`config.mk`:
```
export PLATFORM = asap7
export DESIGN_NAME = byte_unstriping_param
export DESIGN_NICKNAME = d
export VERILOG_FILES = /design/src/rtl/byte_unstriping_param.sv
export SDC_FILE = /design/constraint.sdc
export NUM_CORES = 1
export LEC_CHECK = 0
export BUFFER_PORTS_ARGS = -buffer_cell BUFx2_ASAP7_75t_R
export CAP_MARGIN = 25
export CORE_MARGIN = 2.5
export CORE_UTILIZATION = 60
export CORNER = BC
export DETAILED_ROUTE_END_ITERATION = 8
export GPL_ROUTABILITY_DRIVEN = 0
export PLACE_DENSITY = 0.88
export SKIP_LAST_GASP = 1
export SLEW_MARGIN = 15
export SYNTH_ARGS = -nofsm -noshare
export SYNTH_HDL_FRONTEND = slang
export SYNTH_SLANG_ARGS = --single-unit
```
`constraint.sdc`:
```
# times in ps, capacitances in fF
create_clock -name clk -period 680 [get_ports clk]
set_clock_uncertainty 10 [all_clocks]
set_input_delay 34 -clock clk [delete_from_list [all_inputs] [get_ports clk]]
set_output_delay 34 -clock clk [all_outputs]
set_load 5 [all_outputs]
```
`src/rtl/byte_unstriping_param.sv`:
```
// rtl/byte_unstriping_param.sv - lane word to byte serializer with K-symbol packet framing checker
module byte_unstriping_param #(
  parameter int         LANES = 4,
  parameter logic [7:0] COM   = 8'hBC,
  parameter logic [7:0] SKP   = 8'h1C,
  parameter logic [7:0] PAD   = 8'hF7,
  parameter logic [7:0] IDL   = 8'h7C,
  parameter logic [7:0] FTS   = 8'h3C,
  parameter logic [7:0] STP   = 8'hFB,
  parameter logic [7:0] SDP   = 8'h5C,
  parameter logic [7:0] END   = 8'hFD,
  parameter logic [7:0] EDB   = 8'hFE
) (
  input  logic               clk,
  input  logic               reset_L,
  input  logic [1:0]         width_sel,
  input  logic [8*LANES-1:0] lane_data,
  input  logic [LANES-1:0]   lane_k,
  input  logic               in_valid,
  output logic               in_ready,
  output logic [7:0]         out_data,
  output logic               out_k,
  output logic               out_valid,
  input  logic               out_ready,
  output logic               out_sop,
  output logic               out_eop,
  output logic               out_nullify,
  output logic               err_framing,
  input  logic               clear_err
);

  localparam logic [3:0] LANES_N = 4'(LANES);

  typedef enum logic {IDLE, IN_PKT} state_t;

  typedef struct packed {
    logic   emit;
    logic   sop;
    logic   eop;
    logic   nul;
    logic   err;
    state_t nxt;
  } cls_t;

  // Decide the fate of one slot given the framing state it will be consumed in.
  function automatic cls_t classify(input logic [7:0] b, input logic k, input state_t s);
    cls_t c;
    c = '0;
    c.nxt = s;
    if (!k) begin
      if (s == IN_PKT) c.emit = 1'b1;
      else             c.err  = 1'b1;
    end else if (b == COM || b == SKP || b == PAD || b == IDL || b == FTS) begin
      c.emit = 1'b0;
    end else if (b == STP || b == SDP) begin
      c.emit = 1'b1;
      c.sop  = 1'b1;
      c.err  = (s == IN_PKT);
      c.nxt  = IN_PKT;
    end else if (b == END || b == EDB) begin
      if (s == IN_PKT) begin
        c.emit = 1'b1;
        c.eop  = 1'b1;
        c.nul  = (b == EDB);
        c.nxt  = IDLE;
      end else begin
        c.err = 1'b1;
      end
    end else begin
      c.err = 1'b1;
    end
    return c;
  endfunction

  logic [8*LANES-1:0] mem_data [2];
  logic [LANES-1:0]   mem_k [2];
  logic               wr_ptr, rd_ptr, rdy_en;
  logic [1:0]         count;
  logic [3:0]         n_reg, slot_idx;
  logic               slot_active, slot_err;
  state_t             state, slot_nxt;

  logic [3:0]         width_n, n_eff, src_idx;
  logic               idle_empty, accept, consume, last_slot, free, load, src_kbit;
  logic [8*LANES-1:0] src_data;
  logic [LANES-1:0]   src_k;
  logic [7:0]         src_byte;
  state_t             state_after;
  cls_t               cls;

  always_comb begin
    width_n = 4'd1 << width_sel;
    if (width_n > LANES_N) width_n = LANES_N;
  end

  assign idle_empty  = (count == 2'd0) && !slot_active;
  assign n_eff       = idle_empty ? width_n : n_reg;
  assign in_ready    = rdy_en && (count != 2'd2);
  assign accept      = in_valid && in_ready;
  assign consume     = slot_active && (!out_valid || out_ready);
  assign last_slot   = (slot_idx == n_eff - 4'd1);
  assign free        = consume && last_slot;
  assign state_after = consume ? slot_nxt : state;

  // Next slot source: same head entry, the second buffered entry, or the word being accepted now.
  always_comb begin
    load     = 1'b0;
    src_data = lane_data;
    src_k    = lane_k;
    src_idx  = 4'd0;
    if (consume && !last_slot) begin
      load     = 1'b1;
      src_data = mem_data[rd_ptr];
      src_k    = mem_k[rd_ptr];
      src_idx  = slot_idx + 4'd1;
    end else if (consume && count == 2'd2) begin
      load     = 1'b1;
      src_data = mem_data[~rd_ptr];
      src_k    = mem_k[~rd_ptr];
    end else if ((consume || !slot_active) && accept) begin
      load = 1'b1;
    end
  end

  always_comb begin
    src_byte = src_data[7:0];
    src_kbit = src_k[0];
    for (int i = 1; i < LANES; i++) begin
      if (src_idx == 4'(i)) begin
        src_byte = src_data[8*i +: 8];
        src_kbit = src_k[i];
      end
    end
  end

  assign cls = classify(src_byte, src_kbit, state_after);

  always_ff @(posedge clk) begin
    if (accept) begin
      mem_data[wr_ptr] <= lane_data;
      mem_k[wr_ptr]    <= lane_k;
    end
  end

  always_ff @(posedge clk or negedge reset_L) begin
    if (!reset_L) begin
      rdy_en      <= 1'b0;
      wr_ptr      <= 1'b0;
      rd_ptr      <= 1'b0;
      count       <= 2'd0;
      n_reg       <= LANES_N;
      slot_idx    <= 4'd0;
      slot_active <= 1'b0;
      slot_err    <= 1'b0;
      slot_nxt    <= IDLE;
      state       <= IDLE;
      err_framing <= 1'b0;
      out_valid   <= 1'b0;
      out_data    <= 8'h00;
      out_k       <= 1'b0;
      out_sop     <= 1'b0;
      out_eop     <= 1'b0;
      out_nullify <= 1'b0;
    end else begin
      rdy_en <= 1'b1;
      n_reg  <= n_eff;
      if (accept) wr_ptr <= ~wr_ptr;
      if (free)   rd_ptr <= ~rd_ptr;
      count <= count + {1'b0, accept} - {1'b0, free};
      if (consume) state <= slot_nxt;
      err_framing <= (err_framing && !clear_err) || (consume && slot_err);
      if (load) begin
        slot_active <= 1'b1;
        slot_idx    <= src_idx;
        slot_err    <= cls.err;
        slot_nxt    <= cls.nxt;
        out_valid   <= cls.emit;
        out_data    <= cls.emit ? src_byte : 8'h00;
        out_k       <= cls.emit && src_kbit;
        out_sop     <= cls.sop;
        out_eop     <= cls.eop;
        out_nullify <= cls.nul;
      end else if (consume) begin
        slot_active <= 1'b0;
        slot_err    <= 1'b0;
        out_valid   <= 1'b0;
        out_data    <= 8'h00;
        out_k       <= 1'b0;
        out_sop     <= 1'b0;
        out_eop     <= 1'b0;
        out_nullify <= 1'b0;
      end
    end
  end

endmodule

```
# == Yosys cells after proc, flatten, opt, wreduce, memory -nomap -nowiden ==
# Memory sizes are Yosys's and may differ from the RTL's.
# Index checks and enable logic that the tools add are counted.
# word_totals
ff_bits,31
ram_bits,72
inputBits,43
output_inout_bits,15
n_memories,2
# op_classes
n_addsub,4
order_cmp,1
n_eq_ne,15
shifts,1
mux,47
bitwise,2
reduce_logical,26
# mem_list
memory,depth,width,read_ports,rd_clocked_by_memory_dff,wr,line_no,text
mem_data,2,32,2,0,1,75,logic [8*LANES-1:0] mem_data [2];
mem_k,2,4,2,0,1,76,logic [LANES-1:0] mem_k [2];
# op_table
operator,n
$mux 32,2
$mux 8,6
$eq 8x8->1 const B,5
$mux 1,28
$mux 4,5
$eq 8x7->1 const B,2
$logic_and 1x1->1,11
$logic_or 1x1->1,9
$eq 4x2->1 const B,2
$eq 8x5->1 const B,1
$eq 8x6->1 const B,1
$mux 2,4
$mux 5,1
$add 4x1->4 const B,1
$eq 4x1->1 const B,1
$eq 4x4->1,1
$gt 4x3->1 const B,1
$logic_not 1->1,4
$shl 1x2->4 const A,1
$sub 4x1->4 const B,1
$mux 3,1
$add 2x1->2,1
$eq 2x2->1 const B,1
$logic_not 2->1,1
other kinds (4),5

# == Longest topological paths before layout ==
# Gate-level depths: netlist of run 1.
# depth
depth_word,22
depth_mapped,15

# == Least setup slack after synthesis of run 1 ==
# Ideal clock, no wire load.
# synth_path
path_type,reg-to-reg
from,register count[0]
to,register slot_nxt
setup_time_ps,14.8
arrival_time_ps,352.2
setup_slack_ps,303.0
stages_incl_launch_ff,14
n_path_buf,2
path_cell_list,DFFASRHQNx1 > BUFx6f > AND3x2 > OR4x1 > AO32x1 > OA21x2 > BUFx4f > OR5x1 > OA211x2 > AOI22x1 > AND4x1 > AO33x2 > AND3x2 > AO221x2
# synth_via
elab_chain_len,19
# synth_rtl
element,line_no,text
start: declaration,78,logic [1:0] count;
start signal: assignment,169,"count <= count + {1'b0, accept} - {1'b0, free};"
$logic_not 2->1,96,assign idle_empty = (count == 2'd0) && !slot_active;
$logic_and 1x1->1,96,
$mux 4,97,assign n_eff = idle_empty ? width_n : n_reg;
$sub 4x1->4,101,assign last_slot = (slot_idx == n_eff - 4'd1);
$eq 4x4->1,101,
$logic_not 1->1,111,if (consume && !last_slot) begin
$logic_and 1x1->1,111,
$mux 4,111,
$eq 4x1->1,129,if (src_idx == 4'(i)) begin
$mux 8 (3 in a row),129,
$eq 8x8->1 / $eq 8x5->1 (equally long branches),53,end else if (b == COM || b == SKP || b == PAD || b == IDL || b == FTS) begin
$logic_or 1x1->1 (4 in a row),53,
$mux 5,53,
$mux 1,50,if (!k) begin
end signal: assignment,176,slot_nxt <= cls.nxt;
end: declaration,81,"state_t state, slot_nxt;"
# Parallel ways exist; a longest one is shown, timed or not.
# A chain may end at the register's enable or synchronous reset.

# == Worst setup path in the final report of run 1 ==
# layout_path
from,register slot_active
to,register out_data[7]
# layout_via
elab_chain_len,21
# layout_rtl
element,line_no,text
start: declaration,80,"logic slot_active, slot_err;"
start signal: assignment,153,slot_active <= 1'b0;
start signal: assignment,173,slot_active <= 1'b1;
start signal: assignment,184,slot_active <= 1'b0;
$logic_not 1->1,"96, 120",
$logic_and 1x1->1,96,
$mux 4,97,
$sub 4x1->4,101,
$eq 4x4->1,101,
$logic_not 1->1,111,
$logic_and 1x1->1,111,
$mux 4,111,
$eq 4x1->1,129,
$mux 8 (3 in a row),129,
$eq 8x8->1 / $eq 8x5->1 (equally long branches),53,
$logic_or 1x1->1 (4 in a row),53,
$mux 1,53,
$mux 1,50,
$mux 8,178,out_data <= cls.emit ? src_byte : 8'h00;
$mux 8,172,if (load) begin
end signal: assignment,178,
end: declaration,21,"output logic [7:0] out_data,"
# Parallel ways exist; a longest one is shown, timed or not.

==> flow_summary.ini, run 1 <==
[run_status]
outcome = finished, final reports clean

[global_routing]
grt_busiest_layer = M2
m2_usage_pct = 17.3
track_usage_pct = 7.91
grt_pass1_wl_um = 3000
grt_pass1_vias = 6089
grt-ovfl-total = 0
use_m3_pct = 16.4
grt_max_degree = 55
grt.m4_usage_pct = 2.77

[finish]
drive_gt1_share_pct = 34.4
reg_top3 = mem_data: 64 flops, mem_k: 8 flops, out_data: 8 flops
fin_nets = 857
n_antenna_cell = 0
regMostFlops = mem_data
n_fill_cell = 674
largest_reg_flops = 64
areaGrowthSynthToFinish_pct = 15.7
finalNonFillerCells = 905
utilization_pct = 72.1
fin_area_um2 = 99.9

[clock_tree]
clk_latency_ps = 52
ctsLongestPathBuffers = 2
cts_root_buffer = BUFx4
htree_levels = 3
clk_pin_slew_ps = 23
cts_tree = done
post_cts_resized = 0
cts_buffers = 9
cts_sinks = 103

[die]
die_area_um2 = 289
die_h_um = 17.0
die_x_um = 17.0
core_um2 = 139
initial_core_util_pct = 62.3
fp-row-count = 43
io_pins = 58

[sta]
rsz0062_at_grt = no
finalSetupViolations = 0
slew_headroom_pct = 50.4
fin_crit_sh_pct = 71.0
fin_crit_ps = 483
slew_viol_final = 0
finalSetupTns_ps = 0
hold_viol_final = 0
hold_slack_ps = 3.75
setup_ws_ps = 197
fmax_ghz = 2.07
tightest_slew_ps = 159

[logic_synthesis]
ys_types = 44
synth_ff_type = DFFHQNx1
synth_area_um2 = 86.3
async_reset_ff_share_pct = 30.1
syn_avg_cell_area_um2 = 0.127
synthCells = 678
ys_ff_latch = 103
yosys_warnings = 1
yosysSeqAreaShare_pct = 37.9

[power]
power.density_nw_per_um2 = 18100
fin_total_pwr_mw = 1.81
p_leak_nw = 56.8
irDropWorstVdd_uv = 6370

[run]
drv_cap = 0

[placed_design]
post-place-cells = 808
port_buffers = 57
post-place-ws_ps = 210
dp_hpwl_um = 1330
place_area_um2 = 91.2

[setup_path]
start_kind = register
crit_fanout = 24
worstPathRequired_ps = 708
path_class = reg2reg
crit_arrival_ps = 511
endpoint_kind = register
rr_worst_depth = 11

[hold_path]
worstHoldPathType = in2reg
whs_path_depth = 4

[routing]
drc = 0
drt_first_pass_iters = 4
wirelength_um = 1900
post_drt_via_cell_ratio = 7.40
drtIter0Drc = 235
post_drt_wl_per_cell_um = 2.10
ant_nets = 0
dr_total_vias = 6697
==> where the power goes <==
group	switching, mW	internal [mW]	leakage (nW)
clock	0.0856	0.0786	2.03
combinational	0.588	0.545	40.2
sequential	0.100	0.410	14.6
==> critical path, cell delays in order (launching register included) <==
cell and delay [ps]:
DFFASRHQNx1 69, AND3x2 29, OR4x1 27, AO32x1 27, OAI21x1 55, NAND2x1 60, OA211x2 51, AOI22x1 20
AND4x1 32, AO33x2 33, AND4x2 31, OR4x2 15
==> cell usage after synthesis (2+ instances only) <==
cell / count / area (um2)
XNOR2x2: 8 / 1.28
OR2x2: 10 / 0.875
AOI221x1: 2 / 0.408
OR4x2: 2 / 0.233
AOI22x1: 6 / 0.875
AOI21x1: 7 / 0.816
AO31x2: 3 / 0.700
NOR2x1: 74 / 6.47
OR4x1: 9 / 0.919
AO21x1: 113 / 9.89
OA211x2: 25 / 2.92
AO221x1: 10 / 1.46
OAI22x1: 3 / 0.437
DFFASRHQNx1: 31 / 11.8
AND3x1: 30 / 2.62
OR3x1: 18 / 1.57
AO32x1: 4 / 0.467
AND5x1: 5 / 0.583
BUFx2: 42 / 3.06
OR5x1: 4 / 0.467
DFFHQNx1: 72 / 21.0
OAI21x1: 6 / 0.700
AND4x1: 8 / 0.816
AO22x1: 10 / 1.31
OA21x2: 24 / 2.45
NAND2x1: 31 / 2.71
AND3x2: 2 / 0.204
INVx1: 58 / 2.54
BUFx6f: 5 / 0.729
NOR3x1: 2 / 0.321
AND2x2: 39 / 3.41
NAND3x1: 2 / 0.321
XOR2x2: 2 / 0.321
==> metal layers <==
| layer | vias to the layer above | wire length [um] |
|---|---|---|
| M1 | 2599 | - |
| M2 | 3557 | 663 |
| M3 | 482 | 949 |
| M4 | 59 | 225 |
| M5 | 0 | 57 |
| M6 | 0 | 0 |
| M7 | - | 0 |
==> final timing paths <==
kind                                               from                 endpoint  slack [ps]
max in group asynchronous                       reset_L       n_reg[0]$_DFF_PN0_         605
worst min register to register      out_eop$_DFFE_PN0P_      out_eop$_DFFE_PN0P_          29
worst min-delay path                       width_sel[0]       n_reg[0]$_DFF_PN0_           4
worst max-delay path            slot_active$_DFFE_PN0P_  out_data[7]$_DFFE_PN0P_         197
worst max register to register  slot_active$_DFFE_PN0P_  out_data[7]$_DFFE_PN0P_         197
min in group asynchronous                       reset_L       n_reg[3]$_DFF_PN0_           7
==> layout by cell type, fill, tap and decap left out, types with 10 or more instances in the layout <==
| master | n |
|---|---|
| OR3x1 | 18 |
| OA211x2 | 25 |
| AO221x1 | 10 |
| INVx1 | 58 |
| AO22x1 | 10 |
| TIEHIx1 | 32 |
| DFFHQNx1 | 72 |
| NAND2x1 | 31 |
| AND3x1 | 30 |
| AO21x1 | 113 |
| BUFx2 | 139 |
| DFFASRHQNx1 | 31 |
| OR2x2 | 10 |
| OA21x2 | 24 |
| AND2x2 | 39 |
| NOR2x1 | 73 |
==> area by class of cell <==
| type | instances | area (um2) | area share [%] |
|---|---|---|---|
| clock buffers | 12 | 1.87 | 1.87 |
| clock inverters | 4 | 0.889 | 0.890 |
| inverters | 58 | 2.54 | 2.54 |
| multi-input cells | 467 | 47.0 | 47.1 |
| flip-flops and latches | 103 | 32.7 | 32.8 |
| well taps | 86 | 2.51 | 2.51 |
| tie cells | 32 | 1.40 | 1.40 |
| repair buffers | 143 | 10.9 | 10.9 |
==> cell families after synthesis <==
kind of cell             synth area share (%)
XOR/XNOR                                 1.86
other                                  0.0507
AND/OR/NAND/NOR                          25.1
buffers and inverters                    7.57
adder cells (fa/ha/maj)                 0.152
AO/OA/AOI/OAI                            27.3
flip-flops                               37.9
==> what timing repair did <==
| item | 4_1_cts | 5_1_grt |
|---|---|---|
| hold buffers | 81 | 0 |
| hold endpoints to repair | 106 | 0 |
| setup buffers | 0 | 0 |
Power figures use the tool's default switching activity.
==> run 2: changes to the inputs <==
Settings changed: ABC_AREA set to 1, PLACE_DENSITY 0.88 to 0.87.
Clock period 680 ps to 450 ps, I/O delays scaled along.
==> run 2 against run 1 <==
Critical path depth increased by 11. First-iteration DRC count down 45%. Worst setup slack worse by 180 ps. Sequential power fell by 40%. Via count rose by 20%. Maximum frequency up 11%. Core utilization is 0.42 points lower. Combinational power is 93% lower. Global-route usage shrank 0.36 points. Hold slack got worse by 2.6 ps. Largest power group is now registers. Highest routed layer unchanged.
==> flow_summary.ini, run 2 <==
[routing]
drt_first_pass_iters = 4
dr_total_vias = 8061
wirelength_um = 2130
drc = 0
drtIter0Drc = 130
ant_nets = 0
post_drt_wl_per_cell_um = 1.76
post_drt_via_cell_ratio = 6.66

[hold_path]
worstHoldPathType = in2reg
whs_path_depth = 5

[global_routing]
grt-ovfl-total = 0
grt_max_degree = 85
track_usage_pct = 7.55
grt_pass1_vias = 7390
grt_pass1_wl_um = 3420

[logic_synthesis]
syn_avg_cell_area_um2 = 0.113
synth_ff_type = DFFHQNx1
synthTopCellsByArea = DFFHQNx1 20%, NAND2x1 11%, DFFASRHQNx1 11%
ys_ff_latch = 103
synth_top_area_cell = DFFHQNx1
synth_area_um2 = 106
synthCells = 940
yosysTopAreaCellShare_pct = 19.7
netlist_top_cells_count = 138 x NAND2x1, 126 x AO21x1, 124 x INVx1
ys_types = 32
yosysSeqAreaShare_pct = 30.8
yosys_warnings = 1
synth.most_common_cell = NAND2x1
async_reset_ff_share_pct = 30.1

[clock_tree]
cts_buffers = 9
cts_root_buffer = BUFx4
ctsLongestPathBuffers = 2
cts_tree = done
htree_levels = 3
cts_sinks = 103
clk_latency_ps = 52
clk_pin_slew_ps = 25

[die]
io_pins = 58
die_x_um = 18.3
fp-row-count = 48
initial_core_util_pct = 61.9
die_h_um = 18.3
die_area_um2 = 336
core_um2 = 172

[power]
power.density_nw_per_um2 = 4660
seqPwrFrac_pct = 53.0
pwr-share-comb_pct = 12.9
fin_total_pwr_uw = 575
p_leak_nw = 83.8
p_clk_share_pct = 34.1
internal_power_uw = 421
irDropWorstVdd_uv = 1780
power.net_switching_uw = 154
switching_share_pct = 26.7

[sta]
finalSetupViolations = 0
finalSetupTns_ps = 0
fin_crit_sh_pct = 96.5
setup_ws_ps = 15.6
fin_crit_ps = 434
slew_viol_final = 0
slew_headroom_pct = 44.4
tightest_slew_ps = 178
hold_viol_final = 0
fmax_ghz = 2.30

[finish]
n_fill_cell = 893
regMostFlops = mem_data
drive_gt1_share_pct = 30.6
layout_commonest_cell = BUFx2
utilization_pct = 71.7
areaGrowthSynthToFinish_pct = 15.9
finalNonFillerCells = 1210
layout_common_cells = 145 x BUFx2, 136 x NAND2x1, 126 x AO21x1
reg_top3 = mem_data: 64 flops, mem_k: 8 flops, out_data: 8 flops
n_antenna_cell = 0
fin_nets = 1152
largest_reg_flops = 64

[setup_path]
path_delay_family = compound AO/OA/AOI/OAI gates
cp_common_cell = OAI21x1
crit_start = count[1]$_DFF_PN0_
crit_fanout = 10
worstPathRequired_ps = 485
reg2reg_slack_ps = 16
cp_num_buf_inv = 4
slowest_stage = DFFASRHQNx1
rr_worst_depth = 22
crit_arrival_ps = 470
start_kind = register
path_class = reg2reg
path_depth = 22
path_cells = NAND2x2 -> BUFx6f -> OAI21x1 -> XNOR2x2 -> INVx1 -> OAI21x1 -> NAND2x1 -> NOR2x1 -> AOI21x1 -> OAI21x1 -> NAND2x1 -> BUFx6f -> NOR2x1 -> OAI21x1 -> AOI21x1 -> NAND2x1 -> NOR2x1 -> NAND3x1 -> AOI21x1 -> OAI21x1 -> BUFx3 -> OAI21x1
endpoint_kind = register
cp-endpoint = out_data[7]$_DFFE_PN0P_
rr_startpoint = count[1]$_DFF_PN0_
r2r_end = out_data[7]$_DFFE_PN0P_
max_stage_delay_ps = 52

[placed_design]
dp_hpwl_um = 1500
post-place-cells = 1096
port_buffers = 57
post-place-ws_ps = 1.28

[run]
drv_cap = 0

[run_status]
outcome = finished, final reports clean
-- run 2: cell count changes after synthesis, moves of 13 or more --
cell,delta
NOR2x1,+45
OAI21x1,+55
OR3x1,-17
OA211x2,-23
NAND2x1,+107
INVx1,+66
AND3x1,-16
AO21x1,+13
AOI21x1,+39
OA21x2,+46
-- run 2: power by group through the flow --
stage	Combinational [mW]	Clock, mW	Sequential (mW)
CTS	0.0726	0.197	0.305
global placement	0.0583	0	0.317
detailed placement	0.0587	0	0.317
floorplan	0.0417	0	0.317
global route	0.0774	0.205	0.305
finish	0.0740	0.196	0.305
-- run 2: final cells by class --
| type | instances | area, um2 | area share [%] |
|---|---|---|---|
| Clock buffer | 13 | 1.46 | 1.18 |
| Inverter | 125 | 5.51 | 4.47 |
| Tie cell | 32 | 1.40 | 1.13 |
| Multi-Input combinational cell | 659 | 64.6 | 52.3 |
| Clock inverter | 3 | 0.204 | 0.165 |
| Timing Repair Buffer | 179 | 14.7 | 11.9 |
| Tap cell | 96 | 2.80 | 2.27 |
| Sequential cell | 103 | 32.7 | 26.5 |
-- run 2: timing repair --
item / 4_1_cts / 5_1_grt
setup buffers: 2 / 9
endpoints found under the hold margin: 106 / 4
hold buffers: 84 / 3
endpoints found under the setup margin: 4 / 13
resized for setup: 0 / 12
pin swaps: 1 / 7
-- run 2: tightest hold or removal path: cells and delay by family --
family                 cells  cell delay (ps)
AND/OR/NAND/NOR            1                9
buffers and inverters      3               32
AO/OA/AOI/OAI              1               13
-- run 2: kinds of logic (layout without fill, tap and decap cells) --
group                    after synthesis  in the layout  synth area share, %
XOR/XNOR                               9              9                 1.36
other                                  1             32               0.0411
AO/OA/AOI/OAI                        311            311                 29.8
flip-flops                           103            103                 30.8
adder cells (fa/ha/maj)                1              1                0.123
buffers and inverters                177            320                 8.86
AND/OR/NAND/NOR                      338            338                 29.1
-- run 2: worst min-delay path by stage --
stage	start	end	slack (ps)
floorplan	reset_L	n_reg[2]$_DFF_PN1_	-13
CTS	lane_data[6]	mem_data[0][6]$_DFFE_PP_	0.02
global route	lane_data[1]	mem_data[1][1]$_DFFE_PP_	0.02
global placement	clear_err	err_framing$_DFF_PN0_	20
finish	lane_k[0]	mem_k[1][0]$_DFFE_PP_	1
detailed placement	clear_err	err_framing$_DFF_PN0_	20
-- run 2: stage by stage --
step / hold slack [ps] / cell area [um2]
floorplan: -13.3 / 108
CTS: 0.0203 / 122
global route: 0.0224 / 123
detailed placement: 20.2 / 114
finish: 1.12 / 123
global placement: 20.4 / 114
-- run 2: routing by layer --
metal | routed length [um] | vias up | share of wire (%) | track usage, %
M7 | 0 | - | 0 | 0
M3 | 1070 | 411 | 50 | 15.5
M6 | 0 | 0 | 0 | 0
M1 | - | 3295 | - | -
M4 | 196 | 39 | 9.2 | 1.68
M5 | 58 | 0 | 2.7 | 2.13
M2 | 801 | 4316 | 38 | 17.1
==> run 3: changes to the inputs <==
Settings changed: CORE_ASPECT_RATIO set to 0.75, SLEW_MARGIN 15 to 20.
==> run 3 against run 2 <==
Register-to-register slack worse by 7 ps. Critical path depth unchanged. Non-clock buffer count up 8. Power up 4.9%. Final cell count down 0.50%. Sequential power about the same. Worst setup slack worse by 6.7 ps.
==> flow_summary.ini, run 3 (synthesis gave the netlist of run 2 again) <==
[routing]
drc = 0
dr_total_vias = 8183
drtIter0Drc = 176
routedLengthm2_um = 816
wl_m4_um = 262
post_drt_via_cell_ratio = 6.80
ant_nets = 0
wl_m3_um = 1030
post_drt_wl_per_cell_um = 1.80
wirelength_um = 2170
drt_first_pass_iters = 3

[placed_design]
port_buffers = 57
post-place-cells = 1080
dp_hpwl_um = 1520
place_area_um2 = 113

[die]
die_x_um = 20.4
fp-row-count = 41
die_h_um = 16.5
initial_core_util_pct = 62.7
die_area_um2 = 337
core_um2 = 170
io_pins = 58

[finish]
areaGrowthSynthToFinish_pct = 15.7
largest_reg_flops = 64
register_area_um2 = 32.7
regMostFlops = mem_data
fin_nets = 1160
finalNonFillerCells = 1204
n_antenna_cell = 0
utilization_pct = 72.6
layout_common_cells = 157 x BUFx2, 136 x NAND2x1, 126 x AO21x1
multi_input_area_um2 = 64.4
drive_gt1_share_pct = 31.0
layout_commonest_cell = BUFx2
fin_area_um2 = 123
reg_top3 = mem_data: 64 flops, mem_k: 8 flops, out_data: 8 flops
n_fill_cell = 901

[clock_tree]
cts_sinks = 103
cts_buffers = 9
clk_pin_slew_ps = 23
cts_root_buffer = BUFx4
cts_tree = done
clk_latency_ps = 51
ctsLongestPathBuffers = 2
htree_levels = 3

[setup_path]
cp_common_cell = OAI21x1
crit_fanout = 35
crit_arrival_ps = 471
worstPathRequired_ps = 480
endpoint_kind = register
path_class = reg2reg
path_cells = INVx2 -> BUFx6f -> OAI21x1 -> OAI21x1 -> NAND2x1 -> OAI21x1 -> NAND2x1 -> NOR2x1 -> AOI21x1 -> BUFx6f -> NOR2x1 -> AOI21x1 -> NOR2x1 -> OAI21x1 -> AOI21x1 -> NAND2x1 -> NOR2x1 -> NAND2x1 -> INVx1 -> OAI21x1 -> OAI21x1 -> OAI21x1
max_stage_delay_ps = 51
slowest_stage = DFFASRHQNx1
start_kind = register

[power]
p_leak_nw = 83.2
fin_total_pwr_uw = 603
irDropWorstVdd_uv = 4620
power.density_nw_per_um2 = 4900

[run]
drv_cap = 0

[global_routing]
grt_max_degree = 69
grt-ovfl-total = 0
track_usage_pct = 7.62
grt_pass1_vias = 7264
grt_pass1_wl_um = 3470

[hold_path]
worstHoldPathType = in2reg

[sta]
hold_viol_final = 0
fmax_ghz = 2.27
slew_viol_final = 0
fin_crit_sh_pct = 98.0
slew_headroom_pct = 65.2
finalSetupViolations = 0
fin_crit_ps = 441
finalSetupTns_ps = 0
tightest_slew_ps = 111

[run_status]
outcome = finished, final reports clean
## run 3: changes by cell type in the layout (fill, tap and decap cells not counted), moves of 2 or more
cell | before | now
BUFx2 | 145 | 157
BUFx6f | 14 | 8
BUFx3 | 18 | 21
BUFx4f | 3 | 0
INVx3 | 2 | 0
## run 3: area by class of cell
type | count | share of cell area (%)
clock buffer | 13 | 1.44
clock inverter | 3 | 0.178
inverter | 125 | 4.47
multi-input combinational | 659 | 52.3
sequential | 103 | 26.6
tap | 82 | 1.94
tie | 32 | 1.14
timing repair buffer | 187 | 11.9
## run 3: final timing paths
path                                    startpoint                   endpoint  slack (ps)  depth (start not counted)
max in group asynchronous                  reset_L    slot_idx[1]$_DFFE_PN0P_         370                          6
setup reg to reg           slot_active$_DFFE_PN0P_       slot_err$_DFFE_PN0P_           9                         22
min in group asynchronous                  reset_L         n_reg[2]$_DFF_PN1_          10                          6
hold / removal                       lane_data[26]  mem_data[0][26]$_DFFE_PP_           2                          5
setup / recovery           slot_active$_DFFE_PN0P_       slot_err$_DFFE_PN0P_           9                         22
hold reg to reg                out_eop$_DFFE_PN0P_        out_eop$_DFFE_PN0P_          30                          1
## run 3: metrics by stage
| stage | setup WS (ps) | hold WS, ps |
|---|---|---|
| final | 8.89 | 1.61 |
| after global routing | -2.78 | 0.676 |
| after CTS | 2.40 | 0.183 |
| after detailed placement | -4.21 | 20.3 |
| after global placement | 7.51 | 20.0 |
| after floorplan | 8.29 | -13.3 |
## run 3: power breakdown
group / internal [mW] / total, mW / leakage, nW / switching, mW
clock network: 0.105 / 0.224 / 1.66 / 0.119
logic: 0.0377 / 0.0749 / 67.6 / 0.0372
registers: 0.305 / 0.305 / 14.0 / 0.0000460
total: 0.447 / 0.603 / 83.2 / 0.156
## run 3: timing repair
item,in CTS,in global routing
cloned,0,1
setup buffers,1,7
resized for setup,0,3
setup endpoints to repair,9,14
hold endpoints to repair,106,1
pin swaps,1,5
hold buffers,98,1
## run 3: worst max-delay path, delay by kind of cell, from the launching register on
family / cells / cell delay (ps)
compound gates: 10 / 141
simple gates: 8 / 125
buf+inv: 4 / 78
flops: 1 / 51
## run 3: metal layers
layer | vias up | part of all wire [%] | track usage, %
M7 | - | 0 | 0
M6 | 0 | 0 | 0
M5 | 6 | 3.0 | 1.89
M4 | 65 | 12 | 2.09
M3 | 498 | 47 | 14.4
M2 | 4302 | 38 | 18.7
M1 | 3312 | - | -
